===== src/rtl/serial_fas_pkg.sv =====
// Shared types and constants for the bit-serial adder/subtractor.
// The overflow helper is only called when SERIAL_FAS_OVF_EN is defined.
package serial_fas_pkg;

    typedef enum logic [1:0] {
        ST_IDLE = 2'd0,
        ST_RUN  = 2'd1,
        ST_DONE = 2'd2
    } fas_state_e;

    localparam logic FAS_ADD = 1'b1;
    localparam logic FAS_SUB = 1'b0;

    // Signed overflow from the operand and result sign bits; a_ns picks add or subtract.
    function automatic logic fas_ovf(input logic a_ns, input logic a_msb,
                                     input logic b_msb, input logic s_msb);
        logic ovf_s;
        if (a_ns == FAS_ADD) begin
            ovf_s = (a_msb == b_msb) && (s_msb != a_msb);
        end else begin
            ovf_s = (a_msb != b_msb) && (s_msb != a_msb);
        end
        return ovf_s;
    endfunction

endpackage


===== src/rtl/serial_fas_if.sv =====
// Operand and result handshake bundle for serial_fas.
interface serial_fas_if #(parameter int W = 8);
    logic         in_valid;
    logic         in_ready;
    logic [W-1:0] a;
    logic [W-1:0] b;
    logic         a_ns;
    logic         cin;
    logic         out_valid;
    logic         out_ready;
    logic [W-1:0] s;
    logic         cout;
    logic         ovf;

    modport master (
        output in_valid, a, b, a_ns, cin, out_ready,
        input  in_ready, out_valid, s, cout, ovf
    );

    modport slave (
        input  in_valid, a, b, a_ns, cin, out_ready,
        output in_ready, out_valid, s, cout, ovf
    );
endinterface


===== src/rtl/serial_fas_bit.sv =====
// One-bit full adder/subtractor cell: a_ns=1 adds with carry, a_ns=0 subtracts with borrow.
module fas_bit
    import serial_fas_pkg::*;
(
    input  logic a,
    input  logic b,
    input  logic c,
    input  logic a_ns,
    output logic s,
    output logic c_next
);

    // Sum bit is shared; only the carry/borrow term depends on the operation.
    always_comb begin
        s      = a ^ b ^ c;
        c_next = 1'b0;
        if (a_ns == FAS_ADD) begin
            c_next = (a & b) | (c & (a ^ b));
        end else begin
            c_next = (~a & b) | (c & ~(a ^ b));
        end
    end

endmodule


===== src/rtl/serial_fas.sv =====
// Bit-serial add/subtract over W-bit operands, LSB first, one fas_bit step per clock.
// Define SERIAL_FAS_OVF_EN to register signed overflow; otherwise ovf is tied low.
module serial_fas
    import serial_fas_pkg::*;
#(
    parameter int W = 8
) (
    input  logic          clk,
    input  logic          rst,
    serial_fas_if.slave   bus
);

    localparam int            CW       = $clog2(W);
    localparam logic [CW-1:0] CNT_LAST = CW'(W - 1);

    fas_state_e    state_r;
    fas_state_e    state_next_s;
    logic [CW-1:0] cnt_r;
    logic [W-1:0]  a_r;
    logic [W-1:0]  b_r;
    logic [W-1:0]  s_r;
    logic          a_ns_r;
    logic          carry_r;
    logic          cout_r;
    logic          sum_s;
    logic          carry_next_s;
    logic          last_bit_s;

    assign last_bit_s = (cnt_r == CNT_LAST);

    fas_bit u_fas_bit (
        .a      (a_r[cnt_r]),
        .b      (b_r[cnt_r]),
        .c      (carry_r),
        .a_ns   (a_ns_r),
        .s      (sum_s),
        .c_next (carry_next_s)
    );

    // State register.
    always_ff @(posedge clk or posedge rst) begin
        if (rst) begin
            state_r <= ST_IDLE;
        end else begin
            state_r <= state_next_s;
        end
    end

    // Next-state decode; accept and handoff never share an edge.
    always_comb begin
        state_next_s = state_r;
        case (state_r)
            ST_IDLE: begin
                if (bus.in_valid) begin
                    state_next_s = ST_RUN;
                end else begin
                    state_next_s = ST_IDLE;
                end
            end
            ST_RUN: begin
                if (last_bit_s) begin
                    state_next_s = ST_DONE;
                end else begin
                    state_next_s = ST_RUN;
                end
            end
            ST_DONE: begin
                if (bus.out_ready) begin
                    state_next_s = ST_IDLE;
                end else begin
                    state_next_s = ST_DONE;
                end
            end
            default: state_next_s = ST_IDLE;
        endcase
    end

    // Operand capture, bit stepping, result shift-in and final carry capture.
    always_ff @(posedge clk or posedge rst) begin
        if (rst) begin
            cnt_r   <= {CW{1'b0}};
            a_r     <= {W{1'b0}};
            b_r     <= {W{1'b0}};
            s_r     <= {W{1'b0}};
            a_ns_r  <= 1'b0;
            carry_r <= 1'b0;
            cout_r  <= 1'b0;
        end else begin
            case (state_r)
                ST_IDLE: begin
                    if (bus.in_valid) begin
                        a_r     <= bus.a;
                        b_r     <= bus.b;
                        a_ns_r  <= bus.a_ns;
                        carry_r <= bus.cin;
                        cnt_r   <= {CW{1'b0}};
                    end
                end
                ST_RUN: begin
                    // Each new bit enters at the MSB so bit 0 lands at s[0] after W steps.
                    s_r     <= {sum_s, s_r[W-1:1]};
                    carry_r <= carry_next_s;
                    if (last_bit_s) begin
                        cnt_r  <= {CW{1'b0}};
                        cout_r <= carry_next_s;
                    end else begin
                        cnt_r  <= cnt_r + CW'(1);
                    end
                end
                default: begin
                end
            endcase
        end
    end

`ifdef SERIAL_FAS_OVF_EN
    logic ovf_r;

    // Overflow uses the live sum bit, which is the result MSB on the last step.
    always_ff @(posedge clk or posedge rst) begin
        if (rst) begin
            ovf_r <= 1'b0;
        end else if ((state_r == ST_RUN) && last_bit_s) begin
            ovf_r <= fas_ovf(a_ns_r, a_r[W-1], b_r[W-1], sum_s);
        end
    end

    assign bus.ovf = ovf_r;
`else
    assign bus.ovf = 1'b0;
`endif

    assign bus.in_ready  = (state_r == ST_IDLE);
    assign bus.out_valid = (state_r == ST_DONE);
    assign bus.s         = s_r;
    assign bus.cout      = cout_r;

endmodule


===== src/flat_wrapper.sv =====
// flat-port wrapper written by rule: the top's interface ports become plain ports
module serial_fas_flat import serial_fas_pkg::*;
#(
    parameter int W = 8
)
  (clk, rst, bus_in_valid, bus_a, bus_b, bus_a_ns, bus_cin, bus_out_ready, bus_in_ready, bus_out_valid, bus_s, bus_cout, bus_ovf);
  serial_fas_if #(.W(W)) bus_i ();
  input  logic clk;
  input  logic rst;
  input wire logic [$bits(bus_i.in_valid)-1:0] bus_in_valid;
  input wire logic [$bits(bus_i.a)-1:0] bus_a;
  input wire logic [$bits(bus_i.b)-1:0] bus_b;
  input wire logic [$bits(bus_i.a_ns)-1:0] bus_a_ns;
  input wire logic [$bits(bus_i.cin)-1:0] bus_cin;
  input wire logic [$bits(bus_i.out_ready)-1:0] bus_out_ready;
  output wire logic [$bits(bus_i.in_ready)-1:0] bus_in_ready;
  output wire logic [$bits(bus_i.out_valid)-1:0] bus_out_valid;
  output wire logic [$bits(bus_i.s)-1:0] bus_s;
  output wire logic [$bits(bus_i.cout)-1:0] bus_cout;
  output wire logic [$bits(bus_i.ovf)-1:0] bus_ovf;
  assign bus_i.in_valid = bus_in_valid;
  assign bus_i.a = bus_a;
  assign bus_i.b = bus_b;
  assign bus_i.a_ns = bus_a_ns;
  assign bus_i.cin = bus_cin;
  assign bus_i.out_ready = bus_out_ready;
  assign bus_in_ready = bus_i.in_ready;
  assign bus_out_valid = bus_i.out_valid;
  assign bus_s = bus_i.s;
  assign bus_cout = bus_i.cout;
  assign bus_ovf = bus_i.ovf;
  serial_fas #(.W(W)) u_core (.clk(clk), .rst(rst), .bus(bus_i));
endmodule

===== config.mk =====
export PLATFORM = ihp-sg13g2
export DESIGN_NAME = serial_fas_flat
export DESIGN_NICKNAME = d
export VERILOG_FILES = /design/src/rtl/serial_fas_pkg.sv /design/src/rtl/serial_fas_if.sv /design/src/rtl/serial_fas_bit.sv /design/src/rtl/serial_fas.sv /design/src/flat_wrapper.sv
export SDC_FILE = /design/constraint.sdc
export NUM_CORES = 1
export LEC_CHECK = 0
export BUFFER_PORTS_ARGS = -buffer_cell sg13g2_buf_2
export CORE_MARGIN = 30
export CORE_UTILIZATION = 55
export CTS_CLUSTER_SIZE = 6
export DETAILED_ROUTE_END_ITERATION = 10
export PLACE_DENSITY = 0.91
export SLEW_MARGIN = 20
export SYNTH_ARGS = -nofsm -noshare
export SYNTH_HDL_FRONTEND = slang
export SYNTH_SLANG_ARGS = --single-unit

===== constraint.sdc =====
create_clock -name clk -period 2.5 [get_ports clk]
set_input_delay 0.375 -clock clk [delete_from_list [all_inputs] [get_ports clk]]
set_output_delay 0.375 -clock clk [all_outputs]
set_load 0.01 [all_outputs]

==> results of run 1 <==
-- per-layer routing --
layer | vias up | wire (µm) | track usage [%]
Metal1 | 490 | - | -
Metal2 | 406 | 1980 | 8.17
Metal3 | 25 | 2190 | 6.69
Metal4 | 2 | 157 | 0
Metal5 | - | 3 | 0
-- cell type report --
cell class | instances | area [µm²] | area share (%)
multi-input combinational | 63 | 962 | 32.0
timing repair buffer | 41 | 356 | 11.9
inverter | 5 | 27.2 | 0.907
tie | 1 | 7.26 | 0.242
sequential | 32 | 1570 | 52.2
clock buffer | 9 | 81.6 | 2.72
-- state kept, by name, summed over array words and instances, names as in the netlist --
| signal | count |
|---|---|
| u_core.state_r | 2 |
| u_core.a_ns_r | 1 |
| u_core.bus.cout | 1 |
| u_core.a_r | 8 |
| u_core.b_r | 8 |
| u_core.cnt_r | 3 |
| u_core.carry_r | 1 |
| u_core.bus.s | 8 |
-- how the worst max path moves through the flow --
stage | slack, ps | endpoint | cells past startpoint | startpoint
after floorplan | 1360 | u_core.a_ns_r | 1 | rst
after global placement | 1210 | u_core.a_r[2] | 5 | bus_in_valid
after detailed placement | 1160 | u_core.b_r[1] | 5 | bus_in_valid
after CTS | 1280 | u_core.a_r[6] | 5 | u_core.state_r[0]
after global routing | 1200 | u_core.a_r[6] | 5 | u_core.state_r[1]
final | 1310 | u_core.a_r[6] | 5 | u_core.state_r[0]
-- power by group through the flow --
stage	clock (W)	sequential, W	combinational, W
finish	0.000174	0.00117	0.000627
global route	0.000195	0.00119	0.000688
CTS	0.000180	0.00117	0.000638
detailed placement	0	0.00118	0.000635
global placement	0	0.00117	0.000612
floorplan	0	0.00114	0.000540
-- logic make-up (layout without fill, tap and decap cells) --
group	count (synthesis)	in the layout
multiplexers	34	34
flip-flops	32	32
AND/OR/NAND/NOR	17	17
buffers and inverters	12	55
AO/OA/AOI/OAI	8	8
XOR/XNOR	4	4
other	1	1
-- through the flow --
step / power (W) / area [µm²] / setup WS, ps / std cells / hold slack, ps
after global routing: 0.00207 / 3000 / 1200 / 151 / 302
after CTS: 0.00199 / 3000 / 1280 / 151 / 290
after floorplan: 0.00169 / 2680 / 1360 / 108 / 287
final: 0.00197 / 3000 / 1310 / 151 / 287
after detailed placement: 0.00182 / 2920 / 1160 / 142 / 275
after global placement: 0.00178 / 2920 / 1210 / 142 / 274
-- synthesized netlist by cell type --
master    count  area share (%)
o21ai_1       4             1.4
buf_2         1            0.34
nor2_1        3            0.81
mux2_1       31              21
dfrbpq_1     32              59
a21oi_1       1            0.34
a21o_1        1            0.47
xor2_1        1            0.54
nand2b_1      3             1.0
buf_1         3            0.81
a22oi_1       2            0.81
mux4_1        3             4.3
nand2_1       3            0.81
nand3_1       5             1.7
inv_1         5             1.0
xnor2_1       3             1.6
buf_16        1             1.7
buf_4         1            0.54
nor2b_1       1            0.34
nand4_1       2            0.81
buf_8         1            0.88
tielo         1            0.27
-- critical path: cells and delay by family (launching register included) --
kind | cells | cell delay [ps]
AND/OR/NAND/NOR | 2 | 290
flip-flops | 1 | 210
multiplexers | 1 | 170
buffers and inverters | 2 | 420
==> impl_metrics.csv, run 1 <==
group,metric,value,unit
floorplan,die_height,130,µm
synth,synth_xor_area_share,2.17,%
global_route,grt_pass1_vias,1002,
synth,synth_comb_area_leader,"multiplexers",
power_and_ir_drop,seq_power_share,59.3,%
timing,rsz0062_at_grt,"no",
timing,post-route-period-util,47.8,%
placed_design,hpwlAfterDp,3530,µm
timing,drv_fanout,0,
critical_path,rr_endpoint,"u_core.a_r[6]",
floorplan,core_area,4700,µm²
power_and_ir_drop,p_comb_share,31.9,%
clocking,hold_buffers,0,
routing,drcViolationCount,0,
routing,drt_wl_total,4330,µm
routing,drtIter0Drc,40,
clocking,cts_setup_buffers,0,
critical_path,start_kind,"register",
timing,worstMarginPinSlew,261,ps
critical_path,r2r_cells,5,
critical_path,critPathMostFrequentCell,"buf_1",
routing,ant_nets,0,
routing,drt_first_pass_iters,4,
clocking,cts_sinks,32,
floorplan,fp.dieW,130,µm
clocking,clock_latency,230,ps
placed_design,routabilityCongestion,0.519,
clocking,cts.path.max_buffers,2,
floorplan,start_util,56.9,%
floorplan,num_rows,18,
synth,syn_inst,108,
global_route,antenna_found_initial,0,
timing,clock.fmax,838,MHz
critical_path,r2r_slack,1310,ps
critical_path,worstPathMaxFanout,8,
cells_and_area,diodes,0,
clocking,root_buffer,"buf_2",
routing,routed-via-count,923,
clocking,post_cts_resized,0,
cells_and_area,final_cell_mix,"41 x buf_2, 32 x dfrbpq_1, 31 x mux2_1",
timing,drv_slew,0,
critical_path,worstPathCellList,"nor2_1, nand2_1, buf_1, buf_1, mux2_1",
critical_path,worstReg2RegStart,"u_core.state_r[0]",
cells_and_area,nets,175,
critical_path,setup.worst_path.class,"reg -> reg",
routing,post_drt_wl_per_cell,28.7,µm
synth,syn_area_per_cell,24.8,µm²
floorplan,ios,34,
cells_and_area,drive_gt1_share,27.2,%
flow_run,maxCapViolCount,0,
power_and_ir_drop,power_switching,0.000457,W
placed_design,portBuffers,32,
timing,hold_viol_final,0,
clocking,ctsHtreeMaxLevel,3,
global_route,grt.overflow.total,0,
clocking,tritoncts,"built",
cells_and_area,syn_to_final_growth,12.1,%
power_and_ir_drop,power_leakage,127,nW
power_and_ir_drop,power_density,655,nW/µm²
cells_and_area,final_common_cell,"buf_2",
critical_path,end_kind,"register",
clocking,path_clk_slew,50,ps
synth,synth-seq-cells,32,
cells_and_area,finish.utilization,63.8,%
cells_and_area,fillers,221,
min_path,hp-class,"reg -> reg",
floorplan,taps,0,
critical_path,worstPathArrival,1310,ps
synth,synth_compound_area_share,2.98,%
power_and_ir_drop,sw_frac_of_total,23.3,%
clocking,cts_buffers,9,
timing,setup_tns,0,ps
min_path,hp-start,"u_core.bus.cout",
synth,seq_area_frac_synth,58.5,%
floorplan,die-area,16800,µm²
critical_path,crit_slowest_cell,"dfrbpq_1",
synth,synth-simple-area-share,5.49,%
critical_path,cpPeakStageDelay,210,ps
synth,synth_mux_area_share,25.3,%
timing,fin_crit,1190,ps
synth,syn_nets,130,
outcome,status,"complete, no violations",
power_and_ir_drop,ir_drop,5950,µV
synth,yosys_warnings,1,
min_path,whs_path_depth,2,
critical_path,worst_ep_required_time,2610,ps
synth,syn_area,2680,µm²
timing,setup_violations,0,
timing,fin_skew,3.93,ps
power_and_ir_drop,p_int,0.00151,W
synth,ys_types,22,
timing,slew_headroom,89.6,%
power_and_ir_drop,p_clk_share,8.8,%
routing,via_per_inst,6.11,
global_route,grt_usage,3.68,%
global_route,grt_max_degree,9,
global_route,grt_pass1_wl,6630,µm
min_path,hold_end,"u_core.bus.cout",
Power figures use the tool's default switching activity.
==> run 2, diff against run 1 <==
Settings changed: CORE_UTILIZATION 55 to 54, PLACE_DENSITY 0.91 to 0.9.
Clock period 2.5 ns to 1.2 ns, I/O delays scaled along.
==> run 2 against run 1 <==
- first-iteration DRC count fell by 23%
- design area is 2.5% higher
- sequential power is 110% higher
- largest power group unchanged
- die area increased by 0.99%
==> impl_metrics.csv, run 2 (synthesis results as in run 1) <==
group,metric,value,unit
timing,setup_violations,0,
routing,wl_metal4,10,µm
power_and_ir_drop,power_leakage,127,nW
floorplan,core_area,4770,µm²
clocking,cts_sinks,32,
global_route,grt_max_degree,9,
critical_path,start_kind,"register",
timing,slew_headroom,90.9,%
placed_design,routabilityCongestion,0.521,
clocking,cts_buffers,9,
critical_path,cpPeakStageDelay,250,ps
critical_path,end_kind,"register",
critical_path,worstReg2RegStart,"u_core.cnt_r[1]",
cells_and_area,instances_no_fill,154,
critical_path,crit_buf_inv,1,
timing,hold_viol_final,0,
cells_and_area,fillers,220,
cells_and_area,diodes,0,
timing,drv_fanout,0,
floorplan,fp.dieW,130,µm
routing,drt_first_pass_iters,4,
floorplan,start_util,56.2,%
routing,drtIter0Drc,31,
timing,timing.hold.ws,157,ps
timing,worstMarginPinSlew,228,ps
min_path,hp-start,"bus_b[3]",
critical_path,worst_ep_required_time,1270,ps
flow_run,maxCapViolCount,0,
clocking,post_cts_resized,0,
routing,drt_wl_total,4550,µm
routing,via_per_inst,5.84,
global_route,grt_usage,3.77,%
critical_path,worstPathMaxFanout,7,
critical_path,worstPathCellList,"buf_1, mux4_1, xnor2_1, nand3_1, nand4_1",
clocking,cts.path.max_buffers,2,
power_and_ir_drop,power_density,1400,nW/µm²
power_and_ir_drop,ir_drop,7150,µV
global_route,grt_pass1_wl,6840,µm
min_path,hp-class,"in -> reg",
critical_path,worstPathArrival,1190,ps
outcome,status,"complete, no violations",
global_route,grt.overflow.total,0,
clocking,hold_buffers,0,
clocking,cts_setup_buffers,0,
placed_design,hpwlAfterDp,3670,µm
routing,drcViolationCount,0,
floorplan,die_height,130,µm
placed_design,portBuffers,32,
global_route,antenna_found_initial,0,
cells_and_area,nets,178,
cells_and_area,multiInputGateArea,962,µm²
floorplan,num_rows,18,
clocking,tritoncts,"built",
timing,drv_slew,0,
clocking,clock_latency,210,ps
floorplan,die-area,17000,µm²
placed_design,dp.cells,145,
routing,wl_metal2,2500,µm
routing,ant_nets,0,
routing,post_drt_wl_per_cell,29.6,µm
floorplan,ios,34,
routing,wl_metal3,2050,µm
cells_and_area,syn_to_final_growth,14.9,%
timing,rsz0062_at_grt,"no",
global_route,grt_pass1_vias,999,
critical_path,crit_slowest_cell,"dfrbpq_1",
clocking,ctsHtreeMaxLevel,3,
timing,setup_tns,0,ps
cells_and_area,final_common_cell,"buf_2",
routing,routed-via-count,899,
timing,fin_crit,1120,ps
clocking,root_buffer,"buf_4",
floorplan,taps,0,
cells_and_area,drive_gt1_share,28.6,%
timing,fin_skew,5.47,ps
timing,clock.fmax,895,MHz
cells_and_area,final_cell_mix,"34 x buf_2, 31 x mux2_1, 31 x dfrbpq_1",
critical_path,crit_path_start,"u_core.cnt_r[1]",
critical_path,crit_family,"flip-flops",
cells_and_area,finish.utilization,64.5,%
cells_and_area,regArea,1570,µm²
timing,post-route-period-util,93.2,%
critical_path,setup.worst_path.class,"reg -> reg",
clocking,path_clk_slew,40,ps
## run 2: cell types whose count changed in the layout (fill, tap and decap cells not counted)
cell	change
dfrbpq_1	-1
buf_2	-7
buf_1	+1
buf_4	+9
dfrbpq_2	+1
## run 2: cell type report
cell class              count  area share (%)
repair buffers             44            12.4
clock buffers               9            4.25
tie cells                   1           0.236
inverters                   5           0.884
flip-flops and latches     32            51.0
multi-input cells          63            31.3
## run 2: power breakdown
| group | switching, W | total [W] | internal (W) |
|---|---|---|---|
| sequential | 0.000243 | 0.00244 | 0.00219 |
| clock | 0.000226 | 0.000500 | 0.000273 |
| combinational | 0.000534 | 0.00136 | 0.000830 |
| total | 0.00100 | 0.00430 | 0.00330 |
## run 2: path summary, 6_finish.rpt
| kind | to | slack (ps) | depth (start not counted) |
|---|---|---|---|
| worst max-delay path | u_core.carry_r | 80 | 5 |
| worst min-delay path | u_core.b_r[3] | 160 | 2 |
| worst min register to register | u_core.bus.cout | 290 | 2 |
| min in group asynchronous | u_core.bus.cout | 310 | 2 |
| max in group asynchronous | u_core.bus.s[3] | 610 | 3 |
| worst max register to register | u_core.carry_r | 80 | 5 |
## run 2: worst reg2reg max path, delay by kind of cell (launching register included)
kind	cells	stage delay, ps
buffers and inverters	1	180
XOR/XNOR	1	160
flip-flops	1	250
AND/OR/NAND/NOR	2	210
multiplexers	1	190
## run 2: stage by stage
stage	setup slack, ps	power (W)	cell area (µm²)
4_1_cts	49.0	0.00434	3080
3_5_place_dp	75.9	0.00383	2940
3_3_place_gp	133	0.00373	2940
2_1_floorplan	114	0.00351	2680
5_1_grt	15.4	0.00452	3080
6_report	82.1	0.00430	3080
## run 2: metal layers
metal,track usage (%),vias up,part of all wire [%]
Metal4,0,0,0.22
Metal2,9.40,391,55
Metal3,6.05,4,45
Metal1,-,504,-
Metal5,0,-,0
==> run 3, diff against run 2 <==
Settings changed: ABC_AREA from default to 1, PLACE_DENSITY 0.9 to 0.89.
==> run 3 against run 2 <==
- clock power is essentially flat
- cell count grew 29%
- clock skew shrank 3.3 ps
- critical endpoint unchanged
- largest power group unchanged
==> impl_metrics.csv, run 3 <==
group,metric,value,unit
placed_design,portBuffers,32,
flow_run,maxCapViolCount,0,
min_path,hp-start,"bus_b[7]",
global_route,grt_pass1_wl,7730,µm
timing,setup_violations,0,
critical_path,end_kind,"register",
critical_path,worstPathCellList,"buf_4, nand2b_1, nand2_1, nand2_1, nand2_1, nand3_1, nand2_1, nand2_2, nand2_1, nand2_1",
outcome,status,"complete, no violations",
cells_and_area,drive_gt1_share,34.2,%
timing,rsz0062_at_grt,"no",
timing,timing.hold.ws,145,ps
critical_path,crit_buf_inv,1,
clocking,clock_latency,220,ps
floorplan,taps,0,
synth,syn_inst,153,
clocking,path_clk_slew,40,ps
synth,yosysTopAreaCellShare,55.5,%
critical_path,worst_ep_required_time,1300,ps
routing,via_per_inst,5.77,
routing,drcViolationCount,0,
critical_path,crit_slowest_cell,"dfrbpq_2",
synth,yosys_most_used_dff,"dfrbpq_1",
clocking,cts_buffers,9,
power_and_ir_drop,p_int,0.00317,W
clocking,cts_setup_buffers,0,
synth,syn_area,2830,µm²
clocking,root_buffer,"buf_4",
routing,post_drt_wl_per_cell,25.7,µm
placed_design,routabilityCongestion,0.517,
power_and_ir_drop,power_leakage,141,nW
placed_design,hpwlAfterDp,4230,µm
global_route,grt.overflow.total,0,
routing,drt_first_pass_iters,4,
synth,synth_top_cell_by_area,"dfrbpq_1",
timing,drv_slew,0,
routing,drt_wl_total,5120,µm
timing,hold_viol_final,0,
synth,seq_area_frac_synth,55.5,%
synth,yosys_warnings,1,
power_and_ir_drop,p_comb_share,32.7,%
power_and_ir_drop,p_total,0.00432,W
critical_path,rr_endpoint,"u_core.carry_r",
floorplan,die-area,17500,µm²
routing,drtIter0Drc,63,
critical_path,worstPathMaxFanout,7,
placed_design,place_ws,73.1,ps
floorplan,die_height,132,µm
cells_and_area,nets,223,
clocking,cts_sinks,32,
global_route,grt_max_degree,9,
synth,syn_nets,175,
critical_path,r2r_slack,130,ps
critical_path,crit_family,"simple AND/OR/NAND/NOR gates",
timing,setup_tns,0,ps
power_and_ir_drop,sw_frac_of_total,26.7,%
floorplan,core_area,5170,µm²
clocking,ctsHtreeMaxLevel,3,
global_route,grt_pass1_vias,1166,
timing,drv_fanout,0,
power_and_ir_drop,p_clk_share,11.5,%
synth,synth_common_cells,"32 x dfrbpq_1, 26 x nand2_1, 21 x mux2_1",
critical_path,r2r_cells,10,
cells_and_area,final_common_cell,"buf_2",
clocking,post_cts_resized,0,
cells_and_area,final_cell_mix,"36 x buf_2, 31 x dfrbpq_1, 26 x nand2_1",
critical_path,worstReg2RegStart,"u_core.cnt_r[2]",
critical_path,start_kind,"register",
timing,worst_slack,129,ps
cells_and_area,fillers,250,
cells_and_area,syn_to_final_growth,16.1,%
synth,syn_area_per_cell,18.5,µm²
routing,routed-via-count,1148,
critical_path,critPathMostFrequentCell,"nand2_1",
min_path,hold_end,"u_core.b_r[7]",
critical_path,setup.worst_path.class,"reg -> reg",
clocking,cts.path.max_buffers,2,
timing,worstMarginPinSlew,291,ps
floorplan,num_rows,19,
floorplan,start_util,54.7,%
floorplan,ios,34,
cells_and_area,diodes,0,
power_and_ir_drop,power_switching,0.00115,W
timing,clock.fmax,933,MHz
synth,ys_types,22,
routing,ant_nets,0,
clocking,hold_buffers,0,
timing,post-route-period-util,89.3,%
critical_path,cpPeakStageDelay,230,ps
global_route,grt_usage,4.14,%
global_route,antenna_found_initial,0,
timing,fin_skew,2.13,ps
synth,synth.most_common_cell,"dfrbpq_1",
power_and_ir_drop,ir_drop,7850,µV
synth,ys_top_cells_by_area,"dfrbpq_1 55%, mux2_1 13%, nand2_1 6.7%, nor2_1 3.6%, nor2_2 3.1%",
critical_path,worstPathArrival,1170,ps
synth,synth-seq-cells,32,
timing,fin_crit,1070,ps
timing,slew_headroom,88.4,%
min_path,hp-class,"in -> reg",
floorplan,fp.dieW,132,µm
power_and_ir_drop,seq_power_share,55.8,%
clocking,tritoncts,"built",
power_and_ir_drop,power_density,1320,nW/µm²
min_path,whs_path_depth,3,
-- run 3: worst max path at each step --
| stage | from | to | slack, ps | cells past startpoint |
|---|---|---|---|---|
| 6_report | u_core.cnt_r[2] | u_core.carry_r | 130 | 10 |
| 2_1_floorplan | rst | u_core.a_ns_r | 260 | 1 |
| 4_1_cts | u_core.cnt_r[2] | u_core.carry_r | 70 | 10 |
| 3_3_place_gp | u_core.cnt_r[2] | u_core.bus.s[7] | 160 | 12 |
| 3_5_place_dp | u_core.cnt_r[2] | u_core.carry_r | 70 | 10 |
| 5_1_grt | u_core.cnt_r[2] | u_core.carry_r | 20 | 10 |
-- run 3: per-stage QoR --
stage / utilization (%) / instance area, µm² / instances
6_report: 63.5 / 3280 / 199
3_5_place_dp: 60.8 / 3140 / 190
4_1_cts: 63.3 / 3270 / 199
3_3_place_gp: 60.8 / 3140 / 190
2_1_floorplan: - / 2830 / 153
5_1_grt: 63.5 / 3280 / 199
-- run 3: power groups by stage --
stage          sequential, W  combinational (W)  clock, W
3_3_place_gp         0.00241            0.00134         0
4_1_cts              0.00242            0.00142  0.000512
2_1_floorplan        0.00239            0.00106         0
5_1_grt              0.00246            0.00156  0.000548
6_report             0.00241            0.00141  0.000497
3_5_place_dp         0.00243            0.00141         0
-- run 3: kinds of logic after synthesis --
group                     Yosys count  share of synthesized area, %
AOI/OAI and AO/OA                  10                          3.34
buffers and inverters              18                          5.52
xor gates and xnor gates            1                         0.513
muxes                              21                          13.5
and+or+nand+nor                    70                          21.4
DFF                                32                          55.5
other                               1                         0.257
-- run 3: metal layers --
metal   vias up  routed length, µm  track usage, %
Metal1      612                  -               -
Metal2      495               2710            10.4
Metal4        0                269           0.183
Metal5        -                  0               0
Metal3       41               2140            6.50
-- run 3: cell type report --
| class | count | area [µm²] | share of cell area, % |
|---|---|---|---|
| inverters | 13 | 78.0 | 2.38 |
| tie cells | 1 | 7.26 | 0.221 |
| clock buffers | 9 | 131 | 3.98 |
| multi-input cells | 102 | 1100 | 33.4 |
| repair buffers | 42 | 401 | 12.2 |
| flip-flops and latches | 32 | 1570 | 47.8 |
-- run 3: tightest hold or removal path: stages --
cell	delay, ps
buf_2	60
nor2_1	60
a21oi_1	30
